===== src/rtl/dr_alm_pipe.sv =====
// Three-stage approximate log multiplier with valid/ready handshake.
// Stages: sign/abs/leading-one, truncate/add, antilog/shift/sign.
module dr_alm_pipe #(
   parameter int WIDTH    = 16,
   parameter int KEEP_MAX = 6,
   parameter int TAG_W    = 4
) (
   input  logic                            i_clk,
   input  logic                            i_rst,
   input  logic                            i_valid,
   output logic                            o_ready,
   input  logic [WIDTH-1:0]                i_a,
   input  logic [WIDTH-1:0]                i_b,
   input  logic                            i_signed,
   input  logic [$clog2(KEEP_MAX+1)-1:0]   i_keep,
   input  logic [TAG_W-1:0]                i_tag,
   output logic                            o_valid,
   input  logic                            i_ready,
   output logic [2*WIDTH-1:0]              o_z,
   output logic [TAG_W-1:0]                o_tag,
   output logic                            o_busy
);

   localparam int KW = $clog2(KEEP_MAX+1);
   localparam int KB = $clog2(WIDTH);
   localparam int EB = KB + 1;
   localparam int FW = WIDTH - 1;
   localparam int XW = KEEP_MAX - 1;
   localparam int TW = KEEP_MAX + 1;
   localparam int ZW = 2 * WIDTH;
   localparam int PW = ZW + TW;

   function automatic logic [KB-1:0] lod(input logic [WIDTH-1:0] x);
      logic [KB-1:0] r;
      r = '0;
      for (int i = 0; i < WIDTH; i++)
         if (x[i]) r = KB'(i);
      return r;
   endfunction

   function automatic logic [FW-1:0] align(input logic [WIDTH-1:0] x,
                                           input logic [KB-1:0] k);
      return FW'(x << (KB'(WIDTH-1) - k));
   endfunction

   logic en;
   assign en = !o_valid | i_ready;
   assign o_ready = en;

   // stage 1
   logic             sa, sb;
   logic [WIDTH-1:0] ma, mb;
   logic [KB-1:0]    la, lb;
   logic [KW-1:0]    teff;

   always_comb begin
      sa = i_signed & i_a[WIDTH-1];
      sb = i_signed & i_b[WIDTH-1];
      ma = sa ? -i_a : i_a;
      mb = sb ? -i_b : i_b;
      la = lod(ma);
      lb = lod(mb);
      if (i_keep < KW'(2))
         teff = KW'(2);
      else if (i_keep > KW'(KEEP_MAX))
         teff = KW'(KEEP_MAX);
      else
         teff = i_keep;
   end

   logic             v1, n1, z1;
   logic [FW-1:0]    fa, fb;
   logic [KB-1:0]    ka, kb;
   logic [KW-1:0]    t1;
   logic [TAG_W-1:0] g1;

   // stage 2
   logic [EB-1:0] sh;
   logic [XW:0]   xa, xb;
   logic [TW-1:0] s, lim, m;
   logic [EB-1:0] e;

   always_comb begin
      sh  = EB'(WIDTH) - EB'(t1);
      xa  = {XW'(fa >> sh), 1'b1};
      xb  = {XW'(fb >> sh), 1'b1};
      s   = TW'(xa) + TW'(xb);
      lim = TW'(1) << t1;
      if (s < lim) begin
         m = s + lim;
         e = EB'(ka) + EB'(kb);
      end else begin
         m = s;
         e = EB'(ka) + EB'(kb) + EB'(1);
      end
   end

   logic             v2, n2, z2;
   logic [TW-1:0]    m2;
   logic [EB-1:0]    e2;
   logic [KW-1:0]    t2;
   logic [TAG_W-1:0] g2;

   // stage 3
   logic [ZW-1:0] mag, res;

   always_comb begin
      mag = ZW'((PW'(m2) << e2) >> t2);
      if (z2)
         res = '0;
      else if (n2)
         res = -mag;
      else
         res = mag;
   end

   always_ff @(posedge i_clk or posedge i_rst) begin
      if (i_rst) begin
         v1 <= 1'b0; n1 <= 1'b0; z1 <= 1'b0;
         fa <= '0; fb <= '0; ka <= '0; kb <= '0;
         t1 <= '0; g1 <= '0;
         v2 <= 1'b0; n2 <= 1'b0; z2 <= 1'b0;
         m2 <= '0; e2 <= '0; t2 <= '0; g2 <= '0;
         o_valid <= 1'b0;
         o_z     <= '0;
         o_tag   <= '0;
      end else if (en) begin
         v1 <= i_valid;
         n1 <= sa ^ sb;
         z1 <= (ma == '0) | (mb == '0);
         fa <= align(ma, la);
         fb <= align(mb, lb);
         ka <= la;
         kb <= lb;
         t1 <= teff;
         g1 <= i_tag;
         v2 <= v1;
         n2 <= n1;
         z2 <= z1;
         m2 <= m;
         e2 <= e;
         t2 <= t1;
         g2 <= g1;
         o_valid <= v2;
         o_z     <= res;
         o_tag   <= g2;
      end
   end

   assign o_busy = v1 | v2 | o_valid;

endmodule


===== config.mk =====
export PLATFORM = ihp-sg13g2
export DESIGN_NAME = dr_alm_pipe
export DESIGN_NICKNAME = d
export VERILOG_FILES = /design/src/rtl/dr_alm_pipe.sv
export SDC_FILE = /design/constraint.sdc
export NUM_CORES = 1
export LEC_CHECK = 0
export BUFFER_PORTS_ARGS = -buffer_cell sg13g2_buf_2
export CAP_MARGIN = 40
export CORE_ASPECT_RATIO = 1.2
export CORE_MARGIN = 35
export CORE_UTILIZATION = 49
export DETAILED_ROUTE_END_ITERATION = 8
export GPL_ROUTABILITY_DRIVEN = 0
export PLACE_DENSITY = 0.67
export SYNTH_ARGS = -nofsm -noshare
export SYNTH_HDL_FRONTEND = slang
export SYNTH_SLANG_ARGS = --single-unit

===== constraint.sdc =====
create_clock -name i_clk -period 3.72 [get_ports i_clk]
set_clock_uncertainty 0.2 [all_clocks]
set_input_delay 0 -clock i_clk [delete_from_list [all_inputs] [get_ports i_clk]]
set_output_delay 0 -clock i_clk [all_outputs]
set_load 0.03 [all_outputs]

After elaboration in Yosys (flattened, before gate mapping) --
Cells that the tools add are included.
Cells by class: $add $sub $neg 10, $mul 0, div/mod/pow operators 0, magnitude comparators 3, equality and inequality tests 0, shift operators 7, multiplexer cells 38, bitwise logic cells 7, reduce and logical (&&, ||, !) cells 3
Operators by type and width (count):
- 4-bit two-way mux | 28
- 32-bit two-way mux | 2
- 7-bit by 5-bit left shift with 39-bit output | 1
- 39-bit by 3-bit >> shifter with 32-bit output | 1
- 16-bit logical NOT | 2
- 16-bit two-way mux | 2
- 16-bit negator | 2
- 32-bit negator | 1
- 16-bit by 4-bit left shift with 15-bit output | 2
- 15-bit by 5-bit >> shifter with 5-bit output | 2
- 4-bit subtractor, first input constant | 2
- 6-bit by 6-bit adder with 7-bit output | 1
- 7-bit adder | 1
- 7-bit < comparator | 1
- 7-bit two-way mux | 1
- 1-bit by 3-bit left shift with 7-bit output, first input constant | 1
- 3-bit two-way mux | 2
- 4-bit by 4-bit adder with 5-bit output | 1
- 5-bit by 1-bit adder with 5-bit output, second input constant | 1
- 5-bit two-way mux | 1
- 5-bit by 3-bit subtractor with 5-bit output, first input constant | 1
- 1-bit bitwise OR | 4
- 3-bit greater-than comparator, second input constant | 1
- 3-bit by 2-bit < comparator with 1-bit output, second input constant | 1
- other kinds (4) | 6
Storage, ports and cells: register bits 107, latch bits 0, memory bits (writable) 0, ROM bits 0, output and inout port bits 39, memories kept 0

Depth between registers and ports, before layout --
Gate-level depths: netlist of run 1.
word-level depth 19, gate-level depth with buffers 19, gate-level depth less buffers 12

Least setup slack after synthesis of run 1 --
OpenSTA, ideal clock, no wires.
path kind register to register, from register e2[1], to register o_z[27], setup time 0.126 ns, arrival time 2.229 ns, data required time 3.394 ns, path slack 1.165 ns, stages on the path, launching flop included 15, path buffers 2, cells stage by stage dfrbpq_1 buf_16 mux2_2 mux2_2 a221oi_1 inv_2 a22oi_1 mux4_1 nand4_1 nor4_2 nand4_1 buf_4 o21ai_1 xor2_1 o21ai_1
On the way: longest elaborated chain between the ends 5
RTL lines:
- from (decl) | RTL line 100 | logic [EB-1:0] e2;
- from (signal assigned) | RTL line 123 | m2 <= '0; e2 <= '0; t2 <= '0; g2 <= '0;
- from (signal assigned) | RTL line 141 | e2 <= e;
- 7-bit by 5-bit left shift with 39-bit output (*) | RTL line 108 | mag = ZW'((PW'(m2) << e2) >> t2);
- 39-bit by 3-bit >> shifter with 32-bit output (*) | RTL line 108
- 32-bit negator | RTL line 112 | res = -mag;
- 32-bit two-way mux (*) | RTL line 111 | else if (n2)
- 32-bit two-way mux (*) | RTL line 109 | if (z2)
- to (signal assigned) | RTL line 145 | o_z <= res;
- to (decl) | RTL line 19 | output logic [2*WIDTH-1:0] o_z,
Mark *: on every way between the ends. The rest lies on a longest branch, timed or not. A chain may end at the register's enable or synchronous reset.

Final worst setup path of run 1 --
from register e2[0], to register o_z[29]
Same word-level chain as after synthesis.

==> metrics.md, run 1 <==
| Metric | Value |
|---|---|
| Status | finished with violations |
| Failing checks | max-fanout violations |
| IO buf count | 82 |
| Buf/Inv on CP | 2 |
| Die Wd | approximately 250 um |
| GR Util All Layers | between 7 and 8% |
| Routed wl Metal3 | 15.9 mm |
| RSZ-0062 raised after global routing | no |
| Leading area contributor after synthesis | dfrbpq_1 |
| Placed cells | 1,479 |
| Register share of total power | 32.2% |
| Slowest CP cell | nand4_1 |
| Metal2 Wirelength | 22.7 mm |
| First-pass GRT wire length | 64.5 mm |
| Metal3 usage | between 10 and 15% |
| Slew @ Worst Pin | 478 ps |
| Wirelength per Cell | 27.0 um |
| Syn_area_per_cell | 12.9 um2 |
| Final wirelength | 41.2 mm |
| Via count | 10,669 |
| Post-Place Worst Slack | 466 ps |
| H-tree depth | 4 |
| # DRC | 0 |
| PwrDens | about 290 nW/um2 |
| Total core area | 36,500 um2 |
| CP Class | reg2reg |
| Switching Power | 2.19 mW |
| Worst VDD drop | between 10 and 15 mV |
| Final setup violation count | 0 |
| Ys Warns | 1 |
| # Taps | 0 |
| # rows | 55 |
| Max Freq | 0.301 GHz |
| Placed Area | about 18,000 um2 |
| Yosys top cell area share | 23.7% |
| Max-fanout violation count | 1 |
| Worst hold margin | 22.4 ps |
| Mapped Cells | 1,403 |
| Design area | a little under 20,000 um2 |
| IO Count | 83 |
| Gates resized, CTS repair | 0 |
| Clock latency on the worst-skew pair | 300 ps |
| Worst r2r dst | o_z[29]$_DFFE_PP0P_ |
| Yosys reg bits | 88 |
| Xor and xnor area share after synthesis | approximately 5.5% |
| Hold Crit Class | in2reg |
| Hold path endpoint | n1$_DFFE_PP0P_ |
| Mapped Nets | 1,447 |
| Mux contribution to synthesized area | 12.5% |
| Clock power share | between 15 and 20% |
| Die height | 281 um |
| Net Sw Frac | 38.2% |
| Crit-path leading delay family | simple AND/OR/NAND/NOR gates |
| Initial DRC Count | 825 |
| Detailed Place HPWL | 33.6 mm |
| Crit. End Element | register |
| Area growth syn-to-layout | 7.60% |
| Antenna violations before repair | 0 |
| Setup bufs post-CTS | 0 |
| Pins over their slew limit | 0 |
| Vias in the first global route | 9,944 |
| Hold path start | i_b[15] |
| Diodes inserted | 0 |
| Worst r2r path cells | 14 |
| CTS buffer count | 17 |
| Hold depth | 5 |
| Synth top area cells | dfrbpq_1 (24%), mux2_1 (8.5%), o21ai_1 (7.5%) |
| Nets | 1,562 |
| Max-cap violations | 0 |
| Slowest stage delay, CP | 380 ps |
| Crit-path max FO | 7 |
| Starting Density | 49.7% |
| Power consumption | ~5.7 mW |
| Final core utilization | 53.5% |
| Root Buffer | buf_8 |
| Crit-path cells | buf_1 > buf_1 > nor2b_1 > nor2b_1 > nor3_2 > a22oi_1 > a221oi_1 > nor2_1 > nand4_1 > nor3_2 > nand4_1 > o21ai_1 > xor2_1 > o21ai_1 |
| GRT Metal4 Usage | 0.141% |
| Cell variety after synth | 40 |
| GR peak layer | Metal2 |
| Die area | around 69,000 um2 |
| CP required | 3690 ps |
| First drt pass iteration count | 5 |
| CTS tree | done |
| Slew margin rel. | roughly four fifths |
| Gr ovfl total | 0 |
| GR Layer Usage Metal2 | 21.3% |
| Most frequent cells in the layout | o21ai_1 (151), nand2_1 (144), buf_1 (137), nor2_1 (116), dfrbpq_1 (88) |
| Comb pwr share | 51.2% |
| Finished Layout Cells | around 1,500 |
| Reg2reg start | e2[0]$_DFFE_PP0P_ |
| Seq/Total Area, Yosys | 23.7% |
| Cell area after synthesis | ~18,000 um2 |
| Largest family of logic cells by synthesized area | simple AND/OR/NAND/NOR gates |
| Simple-gate portion of the synthesized area | 29.0% |
| Avg Vias per Cell | 7.00 |
| Pin count of the biggest net entering global routing | 17 |
| R2r setup slk | 400 ps |
| Fin. Hold Viols | 0 |
| Lkg Pwr | 1150 nW |
| Crit share post-route | 89.3% |
| Metal4 Wirelength | 2.66 mm |
| Clock transition at path regs | 30 ps |
| Max clock buf depth | 2 |
| CP startpoint kind | register |
| Setup_tns | 0 ps |
| Share of layout cells above drive strength 1 | 7.81% |
| Internal | roughly 3.5 mW |
| Tmin final | between 3000 and 4000 ps |
| CP arrival | 3290 ps |
| Main synth FF type | dfrbpq_1 |
| Commonest non-fill, non-tap cell in the layout | o21ai_1 |
| Post-synthesis compound-gate area fraction | 19.2% |
| Worst setup margin | 398 ps |
| Sink Count | 88 |
| Antenna-violating nets left | 0 |
==> layer usage <==
metal	part of all wire [%]	vias up
Metal4	6.4	4
Metal1	-	5256
Metal2	55	4948
Metal3	39	461
Metal5	0.019	-
==> tightest hold or removal path, cell delays in order <==
cell,delay (ps)
buf_2,70
buf_1,160
xnor2_1,120
nor3_1,50
a21o_1,80
==> flip-flops by register name, summed over array words and instances, names as in the netlist <==
name,count
m2,6
g1,4
o_valid,1
fa,6
kb,4
ka,4
e2,5
o_z,32
t2,3
z2,1
g2,4
fb,6
o_tag,4
v2,1
z1,1
n1,1
n2,1
t1,3
v1,1
==> power groups by stage <==
| stage | Sequential (mW) | Clock, mW | Combinational [mW] |
|---|---|---|---|
| CTS | 1.85 | 0.972 | 2.91 |
| detailed placement | 1.86 | 0 | 2.88 |
| global route | 1.87 | 1.01 | 3.20 |
| floorplan | 1.92 | 0 | 2.26 |
| global placement | 1.85 | 0 | 2.85 |
| finish | 1.84 | 0.955 | 2.93 |
==> cells in the mapped netlist (7+ instances only) <==
library cell,count
nor2_1,116
xnor2_1,43
a22oi_1,62
buf_2,24
xor2_1,26
buf_1,88
and3_1,18
nor4_1,15
and4_1,7
or2_1,18
inv_1,55
nor2b_1,31
o21ai_1,151
nor3_1,30
nand3b_1,12
buf_8,12
and2_1,50
buf_4,16
or3_1,9
dfrbpq_1,88
nand2_1,144
a21o_1,25
a21oi_1,75
a221oi_1,31
nand3_1,68
nand4_1,31
mux2_1,85
mux4_1,17
nand2b_1,29
==> final cells by class <==
class | instances | area (um2)
multi-input cells | 1112 | 12000
clock inverters | 8 | 43.5
flip-flops and latches | 88 | 4310
inverters | 60 | 339
repair buffers | 239 | 2060
fillers | 2193 | 17000
clock buffers | 17 | 749
==> kinds of logic (layout without fill, tap and decap cells) <==
kind of cell,count (synthesis),in the layout
mux,106,106
flops,88,88
xor+xnor,69,69
compound gates,344,344
buf+inv,203,324
simple gates,593,593
==> what timing repair did <==
item	4_1_cts	5_1_grt
hold buffers	20	0
endpoints found under the setup margin	0	0
endpoints found under the hold margin	29	0
==> how the worst max path moves through the flow <==
stage	from	endpoint	cells past startpoint
2_1_floorplan	e2[1]$_DFFE_PP0P_	o_z[27]$_DFFE_PP0P_	14
3_3_place_gp	e2[0]$_DFFE_PP0P_	o_z[29]$_DFFE_PP0P_	14
3_5_place_dp	e2[0]$_DFFE_PP0P_	o_z[29]$_DFFE_PP0P_	14
4_1_cts	e2[0]$_DFFE_PP0P_	o_z[29]$_DFFE_PP0P_	14
5_1_grt	e2[0]$_DFFE_PP0P_	o_z[29]$_DFFE_PP0P_	14
6_report	e2[0]$_DFFE_PP0P_	o_z[29]$_DFFE_PP0P_	14
(Power assumes the default switching activity.)
==> inputs of run 2 (changes only) <==
--- a/config.mk
+++ b/config.mk
@@ -6,7 +6,6 @@
 export NUM_CORES = 1
 export LEC_CHECK = 0
 export BUFFER_PORTS_ARGS = -buffer_cell sg13g2_buf_2
-export CAP_MARGIN = 40
 export CORE_ASPECT_RATIO = 1.2
 export CORE_MARGIN = 35
 export CORE_UTILIZATION = 49
==> constraint.sdc (replaced) <==
create_clock -name i_clk -period 4.1 [get_ports i_clk]
set_clock_uncertainty 0.2 [all_clocks]
set_input_delay 0 -clock i_clk [delete_from_list [all_inputs] [get_ports i_clk]]
set_output_delay 0 -clock i_clk [all_outputs]
set_load 0.03 [all_outputs]
==> metrics.md, run 2 (synthesis gave the netlist of run 1 again) <==
| Metric | Value |
|---|---|
| Commonest non-fill, non-tap cell in the layout | o21ai_1 |
| Root Buffer | buf_8 |
| # rows | 55 (unchanged) |
| Top cell by count, worst path | buf_1 |
| R2r setup slk | 620 ps (+230 ps) |
| Avg Vias per Cell | 6.95 (-0.78%) |
| Sink Count | 88 (unchanged) |
| Die area | 69,000 um2 (unchanged) |
| Failing checks | max-fanout violations |
| Hold Crit Class | in2reg |
| Tmin final | 3480 ps (+153 ps) |
| Area taken by multi-input logic gates | 12,000 um2 (unchanged) |
| Gr ovfl total | 0 (unchanged) |
| Total core area | 36,500 um2 (unchanged) |
| Area growth syn-to-layout | 7.54% (about the same) |
| IO buf count | 82 (unchanged) |
| Diodes inserted | 0 (unchanged) |
| Most frequent cells in the layout | o21ai_1 (151), nand2_1 (144), buf_1 (131), nor2_1 (116), dfrbpq_1 (88) |
| CP required | 4070 ps (+380 ps) |
| CP startpoint kind | register |
| Placed Area | 18,400 um2 (-0.24%) |
| Placed cells | 1,473 (-0.41%) |
| Die height | 281 um (unchanged) |
| CP Class | reg2reg |
| Hold path start | i_a[5] |
| Status | finished with violations |
| Slew margin rel. | 82.8% (+1.9 points) |
| Crit share post-route | 84.8% (-4.6 points) |
| Top reg by flops | o_z |
| Power consumption | 5.23 mW (-8.8%) |
| Clock latency on the worst-skew pair | 300 ps (about the same) |
| First drt pass iteration count | 5 (unchanged) |
| Final wirelength | 41.5 mm (+0.59%) |
| PwrDens | 268 nW/um2 (-8.7%) |
| Max-fanout violation count | 1 (unchanged) |
| Lkg Pwr | 1150 nW (+0.63%) |
| Clock transition at path regs | 30 ps (about the same) |
| GR Util All Layers | 7.63% (+0.038 points) |
| Starting Density | 49.7% (unchanged) |
| Detailed Place HPWL | 33.4 mm (-0.50%) |
| CTS tree | done |
| H-tree depth | 4 (unchanged) |
| Crit. End Element | register |
| First-pass GRT wire length | 64.7 mm (+0.40%) |
| # Taps | 0 (unchanged) |
| Via count | 10,558 (-1.0%) |
| # DRC | 0 (unchanged) |
| IO Count | 83 (unchanged) |
| CP arrival | 3450 ps (+160 ps) |
| Slowest stage delay, CP | 380 ps (about the same) |
| Share of layout cells above drive strength 1 | 7.83% (+0.021 points) |
| Nets | 1,558 (-0.26%) |
| Fill cells | 2,163 (-1.4%) |
| CTS buffer count | 17 (unchanged) |
| Max clock buf depth | 2 (unchanged) |
| Reg2reg start | e2[0]$_DFFE_PP0P_ |
| Crit-path max FO | 8 (+1) |
| Finished Layout Cells | 1,520 (-0.26%) |
| Final setup violation count | 0 (unchanged) |
| Storage cell area | 4310 um2 (unchanged) |
| Max Freq | 0.288 GHz (-4.4%) |
| Vias in the first global route | 9,815 (-1.3%) |
| Design area | 19,500 um2 (about the same) |
| Antenna-violating nets left | 0 (unchanged) |
| Crit-path leading delay family | simple AND/OR/NAND/NOR gates |
| Wirelength per Cell | 27.3 um (+0.86%) |
| Pin count of the biggest net entering global routing | 17 (unchanged) |
| Die Wd | 246 um (unchanged) |
| Worst hold margin | 3.44 ps (-19.0 ps) |
| Slew @ Worst Pin | 431 ps (-47.7 ps) |
| Fin. Hold Viols | 0 (unchanged) |
| Buf/Inv on CP | 3 (+1) |
| Setup_tns | 0 ps (unchanged) |
| Crit-path cells | buf_1 > buf_1 > buf_1 > nor2b_1 > nand3_1 > nand2_1 > or2_1 > a22oi_1 > mux4_1 > nand4_1 > nor3_2 > nand4_1 > o21ai_1 > xor2_1 > o21ai_1 |
| Max reg flops | 32 (unchanged) |
| Antenna violations before repair | 0 (unchanged) |
| Max-cap violations | 0 (unchanged) |
| Slowest CP cell | nand4_1 |
| Critical Path Start | e2[0]$_DFFE_PP0P_ |
| Initial DRC Count | 735 (-11%) |
| Pins over their slew limit | 0 (unchanged) |
| RSZ-0062 raised after global routing | no |
| Worst VDD drop | 6.90 mV (-31%) |
[run 2: worst reg2reg max path, stage by stage (launching register included)]
cell and delay, ps:
dfrbpq_1 230, buf_1 210, buf_1 220, buf_1 200
nor2b_1 150, nand3_1 70, nand2_1 140, or2_1 140
a22oi_1 170, mux4_1 260, nand4_1 300, nor3_2 300
nand4_1 380, o21ai_1 190, xor2_1 150, o21ai_1 70
[run 2: path summary, 6_finish.rpt]
kind                                        to  cells after the start
max                        o_z[29]$_DFFE_PP0P_                     15
min                         fa[14]$_DFFE_PP0P_                      5
max reg2reg                o_z[29]$_DFFE_PP0P_                     15
min reg2reg                     n2$_DFFE_PP0P_                      2
min in group asynchronous  o_z[30]$_DFFE_PP0P_                      3
max in group asynchronous   fb[10]$_DFFE_PP0P_                      7
[run 2: final cells by class]
cell class	count	share of cell area, %
clock inverters	8	0.223
clock buffers	17	3.84
multi-input cells	1112	61.6
flip-flops and latches	88	22.1
repair buffers	235	10.5
inverters	60	1.74
[run 2: metal layers]
metal	wire length [um]	global-route usage, %	part of all wire [%]
Metal4	2690	0.306	6.5
Metal5	36	0	0.087
Metal2	22900	21.4	55
Metal3	15800	10.0	38
[run 2: timing repair]
| item | CTS | global route |
|---|---|---|
| resized for setup | 0 | 0 |
| endpoints found under the setup margin | 0 | 0 |
| hold endpoints to repair | 34 | 0 |
| hold buffers | 22 | 0 |
| setup buffers | 0 | 0 |
[run 2: through the flow]
step	worst slack, ps	utilization, %
after floorplan	1540	-
after global placement	789	50.3
after detailed placement	686	50.3
after CTS	686	53.5
after global routing	390	53.5
final	625	53.5
[run 2: where the power goes]
part	switching [mW]	internal, mW
Sequential	0.136	1.53
Clock	0.286	0.589
Combinational	1.59	1.09
Total	2.02	3.21
==> inputs of run 3 (changes only) <==
--- a/config.mk
+++ b/config.mk
@@ -11,7 +11,7 @@
 export CORE_UTILIZATION = 49
 export DETAILED_ROUTE_END_ITERATION = 8
 export GPL_ROUTABILITY_DRIVEN = 0
-export PLACE_DENSITY = 0.67
+export PLACE_DENSITY = 0.7
 export SYNTH_ARGS = -nofsm -noshare
 export SYNTH_HDL_FRONTEND = slang
 export SYNTH_SLANG_ARGS = --single-unit
==> constraint.sdc (replaced) <==
create_clock -name i_clk -period 3 [get_ports i_clk]
set_clock_uncertainty 0.2 [all_clocks]
set_input_delay 0 -clock i_clk [delete_from_list [all_inputs] [get_ports i_clk]]
set_output_delay 0 -clock i_clk [all_outputs]
set_load 0.03 [all_outputs]
==> metrics.md, run 3 (synthesis gave the netlist of run 1 again) <==
| Metric | Value |
|---|---|
| IO Count | 83 (unchanged) |
| CP Class | reg2reg |
| Critical path depth in cells | 14 (-1) |
| Failing checks | max-fanout violations |
| Buf/Inv on CP | 3 (unchanged) |
| Final setup violation count | 0 (unchanged) |
| Tmin final | 2850 ps (-626 ps) |
| Hold path start | i_b[15] |
| First-pass GRT wire length | 64.4 mm (-0.46%) |
| Crit. End Element | register |
| Worst r2r dst | o_z[18]$_DFFE_PP0P_ |
| Storage cell area | 4310 um2 (unchanged) |
| # rows | 55 (unchanged) |
| Max reg flops | 32 (unchanged) |
| Slowest CP cell | mux4_1 |
| Clock latency on the worst-skew pair | 290 ps (about the same) |
| Share of layout cells above drive strength 1 | 9.11% (+1.3 points) |
| Final core utilization | 54.6% (+1.2 points) |
| CP arrival | 2830 ps (-620 ps) |
| First drt pass iteration count | 5 (unchanged) |
| GR Util All Layers | 7.54% (-0.084 points) |
| CP required | 2980 ps (-1090 ps) |
| Setup_tns | 0 ps (unchanged) |
| Fin. Hold Viols | 0 (unchanged) |
| Clock power share | 16.3% (-0.5 points) |
| R2r setup slk | 150 ps (-470 ps) |
| Total core area | 36,500 um2 (unchanged) |
| Area taken by multi-input logic gates | 12,000 um2 (+0.14%) |
| Vias in the first global route | 9,952 (+1.4%) |
| Die height | 281 um (unchanged) |
| Switching Power | 2.76 mW (+37%) |
| Initial DRC Count | 821 (+12%) |
| Sink Count | 88 (unchanged) |
| Via count | 10,774 (+2.0%) |
| Top cell by count, worst path | buf_1 |
| Gr ovfl total | 0 (unchanged) |
| # DRC | 0 (unchanged) |
| Crit-path max FO | 7 (-1) |
| Hold depth | 5 (unchanged) |
| CTS buffer count | 17 (unchanged) |
| Top reg by flops | o_z |
| Worst r2r path cells | 14 (-1) |
| Pins over their slew limit | 0 (unchanged) |
| Area growth syn-to-layout | 9.88% |
| Net Sw Frac | 38.2% (-0.43 points) |
| # Taps | 0 (unchanged) |
| Slew margin rel. | 81.2% (-1.6 points) |
| Antenna-violating nets left | 0 (unchanged) |
| Crit-path cells | buf_1 > mux4_1 > buf_1 > mux2_2 > a221oi_1 > nand4_1 > nor2_1 > nand4_1 > buf_1 > nor4_2 > nand2_2 > o21ai_1 > xnor2_1 > a21o_1 |
| Status | finished with violations |
| Reg2reg start | e2[0]$_DFFE_PP0P_ |
| H-tree depth | 4 (unchanged) |
| Power consumption | 7.22 mW (+38%) |
| Die area | 69,000 um2 (unchanged) |
| Slowest stage delay, CP | 330 ps (-50 ps) |
| Max-fanout violation count | 1 (unchanged) |
| Starting Density | 49.7% (unchanged) |
| Max Freq | 0.351 GHz (+22%) |
| Comb pwr share | 51.7% (+0.3 points) |
| Nets | 1,608 (+3.2%) |
| Slew @ Worst Pin | 471 ps (+40.0 ps) |
| Max clock buf depth | 2 (unchanged) |
| Crit-path leading delay family | simple AND/OR/NAND/NOR gates |
| CP startpoint kind | register |
| IO buf count | 82 (unchanged) |
| PwrDens | 362 nW/um2 (+35%) |
| Post-Place Worst Slack | 153 ps (-533 ps) |
| Lkg Pwr | 1140 nW (-1.3%) |
| Worst VDD drop | 17.1 mV (+150%) |
| Antenna violations before repair | 0 (unchanged) |
| Pin count of the biggest net entering global routing | 17 (unchanged) |
| Max-cap violations | 0 (unchanged) |
| Die Wd | 246 um (unchanged) |
| Worst hold margin | 19.2 ps (+15.8 ps) |
| Avg Vias per Cell | 6.86 (-1.2%) |
| Most frequent cells in the layout | buf_1 (163), o21ai_1 (151), nand2_1 (143), nor2_1 (116), buf_2 (99) |
| Hold path endpoint | n1$_DFFE_PP0P_ |
| Worst setup margin | 151 ps (-474 ps) |
| Wirelength per Cell | 26.2 um (-4.0%) |
| Internal | 4.46 mW (+39%) |
| Diodes inserted | 0 (unchanged) |
| Critical Path Start | e2[0]$_DFFE_PP0P_ |
| Fill cells | 2,131 (-1.5%) |
| Commonest non-fill, non-tap cell in the layout | buf_1 |
| Crit share post-route | 95.0% (+10 points) |
| CTS tree | done |
| Root Buffer | buf_8 |
| Clock transition at path regs | 30 ps (about the same) |
| Final wirelength | 41.1 mm (-0.80%) |
| Detailed Place HPWL | 33.3 mm (-0.29%) |
| Hold Crit Class | in2reg |
| Register share of total power | 32.0% (about the same) |
==> run 3: changes by cell type in the layout (fill, tap and decap cells not counted), sizes merged <==
cell and change:
dlygate4sd3 -1, buf +51
==> run 3: worst max path at each step <==
stage	to	slack, ps
2_1_floorplan	o_z[27]$_DFFE_PP0P_	440
3_3_place_gp	o_z[29]$_DFFE_PP0P_	200
3_5_place_dp	o_z[29]$_DFFE_PP0P_	150
4_1_cts	fb[14]$_DFFE_PP0P_	40
5_1_grt	o_z[29]$_DFFE_PP0P_	-10
6_report	o_z[18]$_DFFE_PP0P_	150
==> run 3: layout make-up <==
type	instances	share of cell area, %
multi-input combinational	1112	60.4
sequential	88	21.6
timing repair buffer	285	12.3
clock buffer	17	3.76
inverter	60	1.70
clock inverter	8	0.218
==> run 3: power groups by stage <==
| stage | logic, mW | clock network, mW | registers, mW |
|---|---|---|---|
| 2_1_floorplan | 2.80 | 0 | 2.38 |
| 3_5_place_dp | 3.61 | 0 | 2.32 |
| 5_1_grt | 4.07 | 1.24 | 2.35 |
| 3_3_place_gp | 3.57 | 0 | 2.32 |
| 6_report | 3.73 | 1.18 | 2.31 |
| 4_1_cts | 3.65 | 1.20 | 2.31 |
==> run 3: worst reg2reg max path: cells and delay by family (launching register included) <==
kind / cells / stage delay (ps)
buf+inv: 3 / 420
simple gates: 5 / 870
compound gates: 3 / 400
flops: 1 / 270
xor+xnor: 1 / 120
mux: 2 / 480
==> run 3: metal layers <==
metal	track usage (%)	wire length (um)	up-vias
Metal5	0	3	-
Metal4	0.220	2720	2
Metal3	10.2	15700	444
Metal2	20.9	22700	4974
Metal1	-	-	5354
==> run 3: repair_timing <==
item,4_1_cts,5_1_grt
hold buffers,21,0
gates resized for setup,0,15
hold endpoints to repair,25,0
setup buffers,0,17
endpoints found under the setup margin,0,22
==> run 3: per-stage QoR <==
stage / std cells / cell area, um2
after global placement: 1507 / 18700
after floorplan: 1403 / 18200
final: 1570 / 20000
after CTS: 1553 / 19800
after detailed placement: 1507 / 18700
after global routing: 1570 / 20000
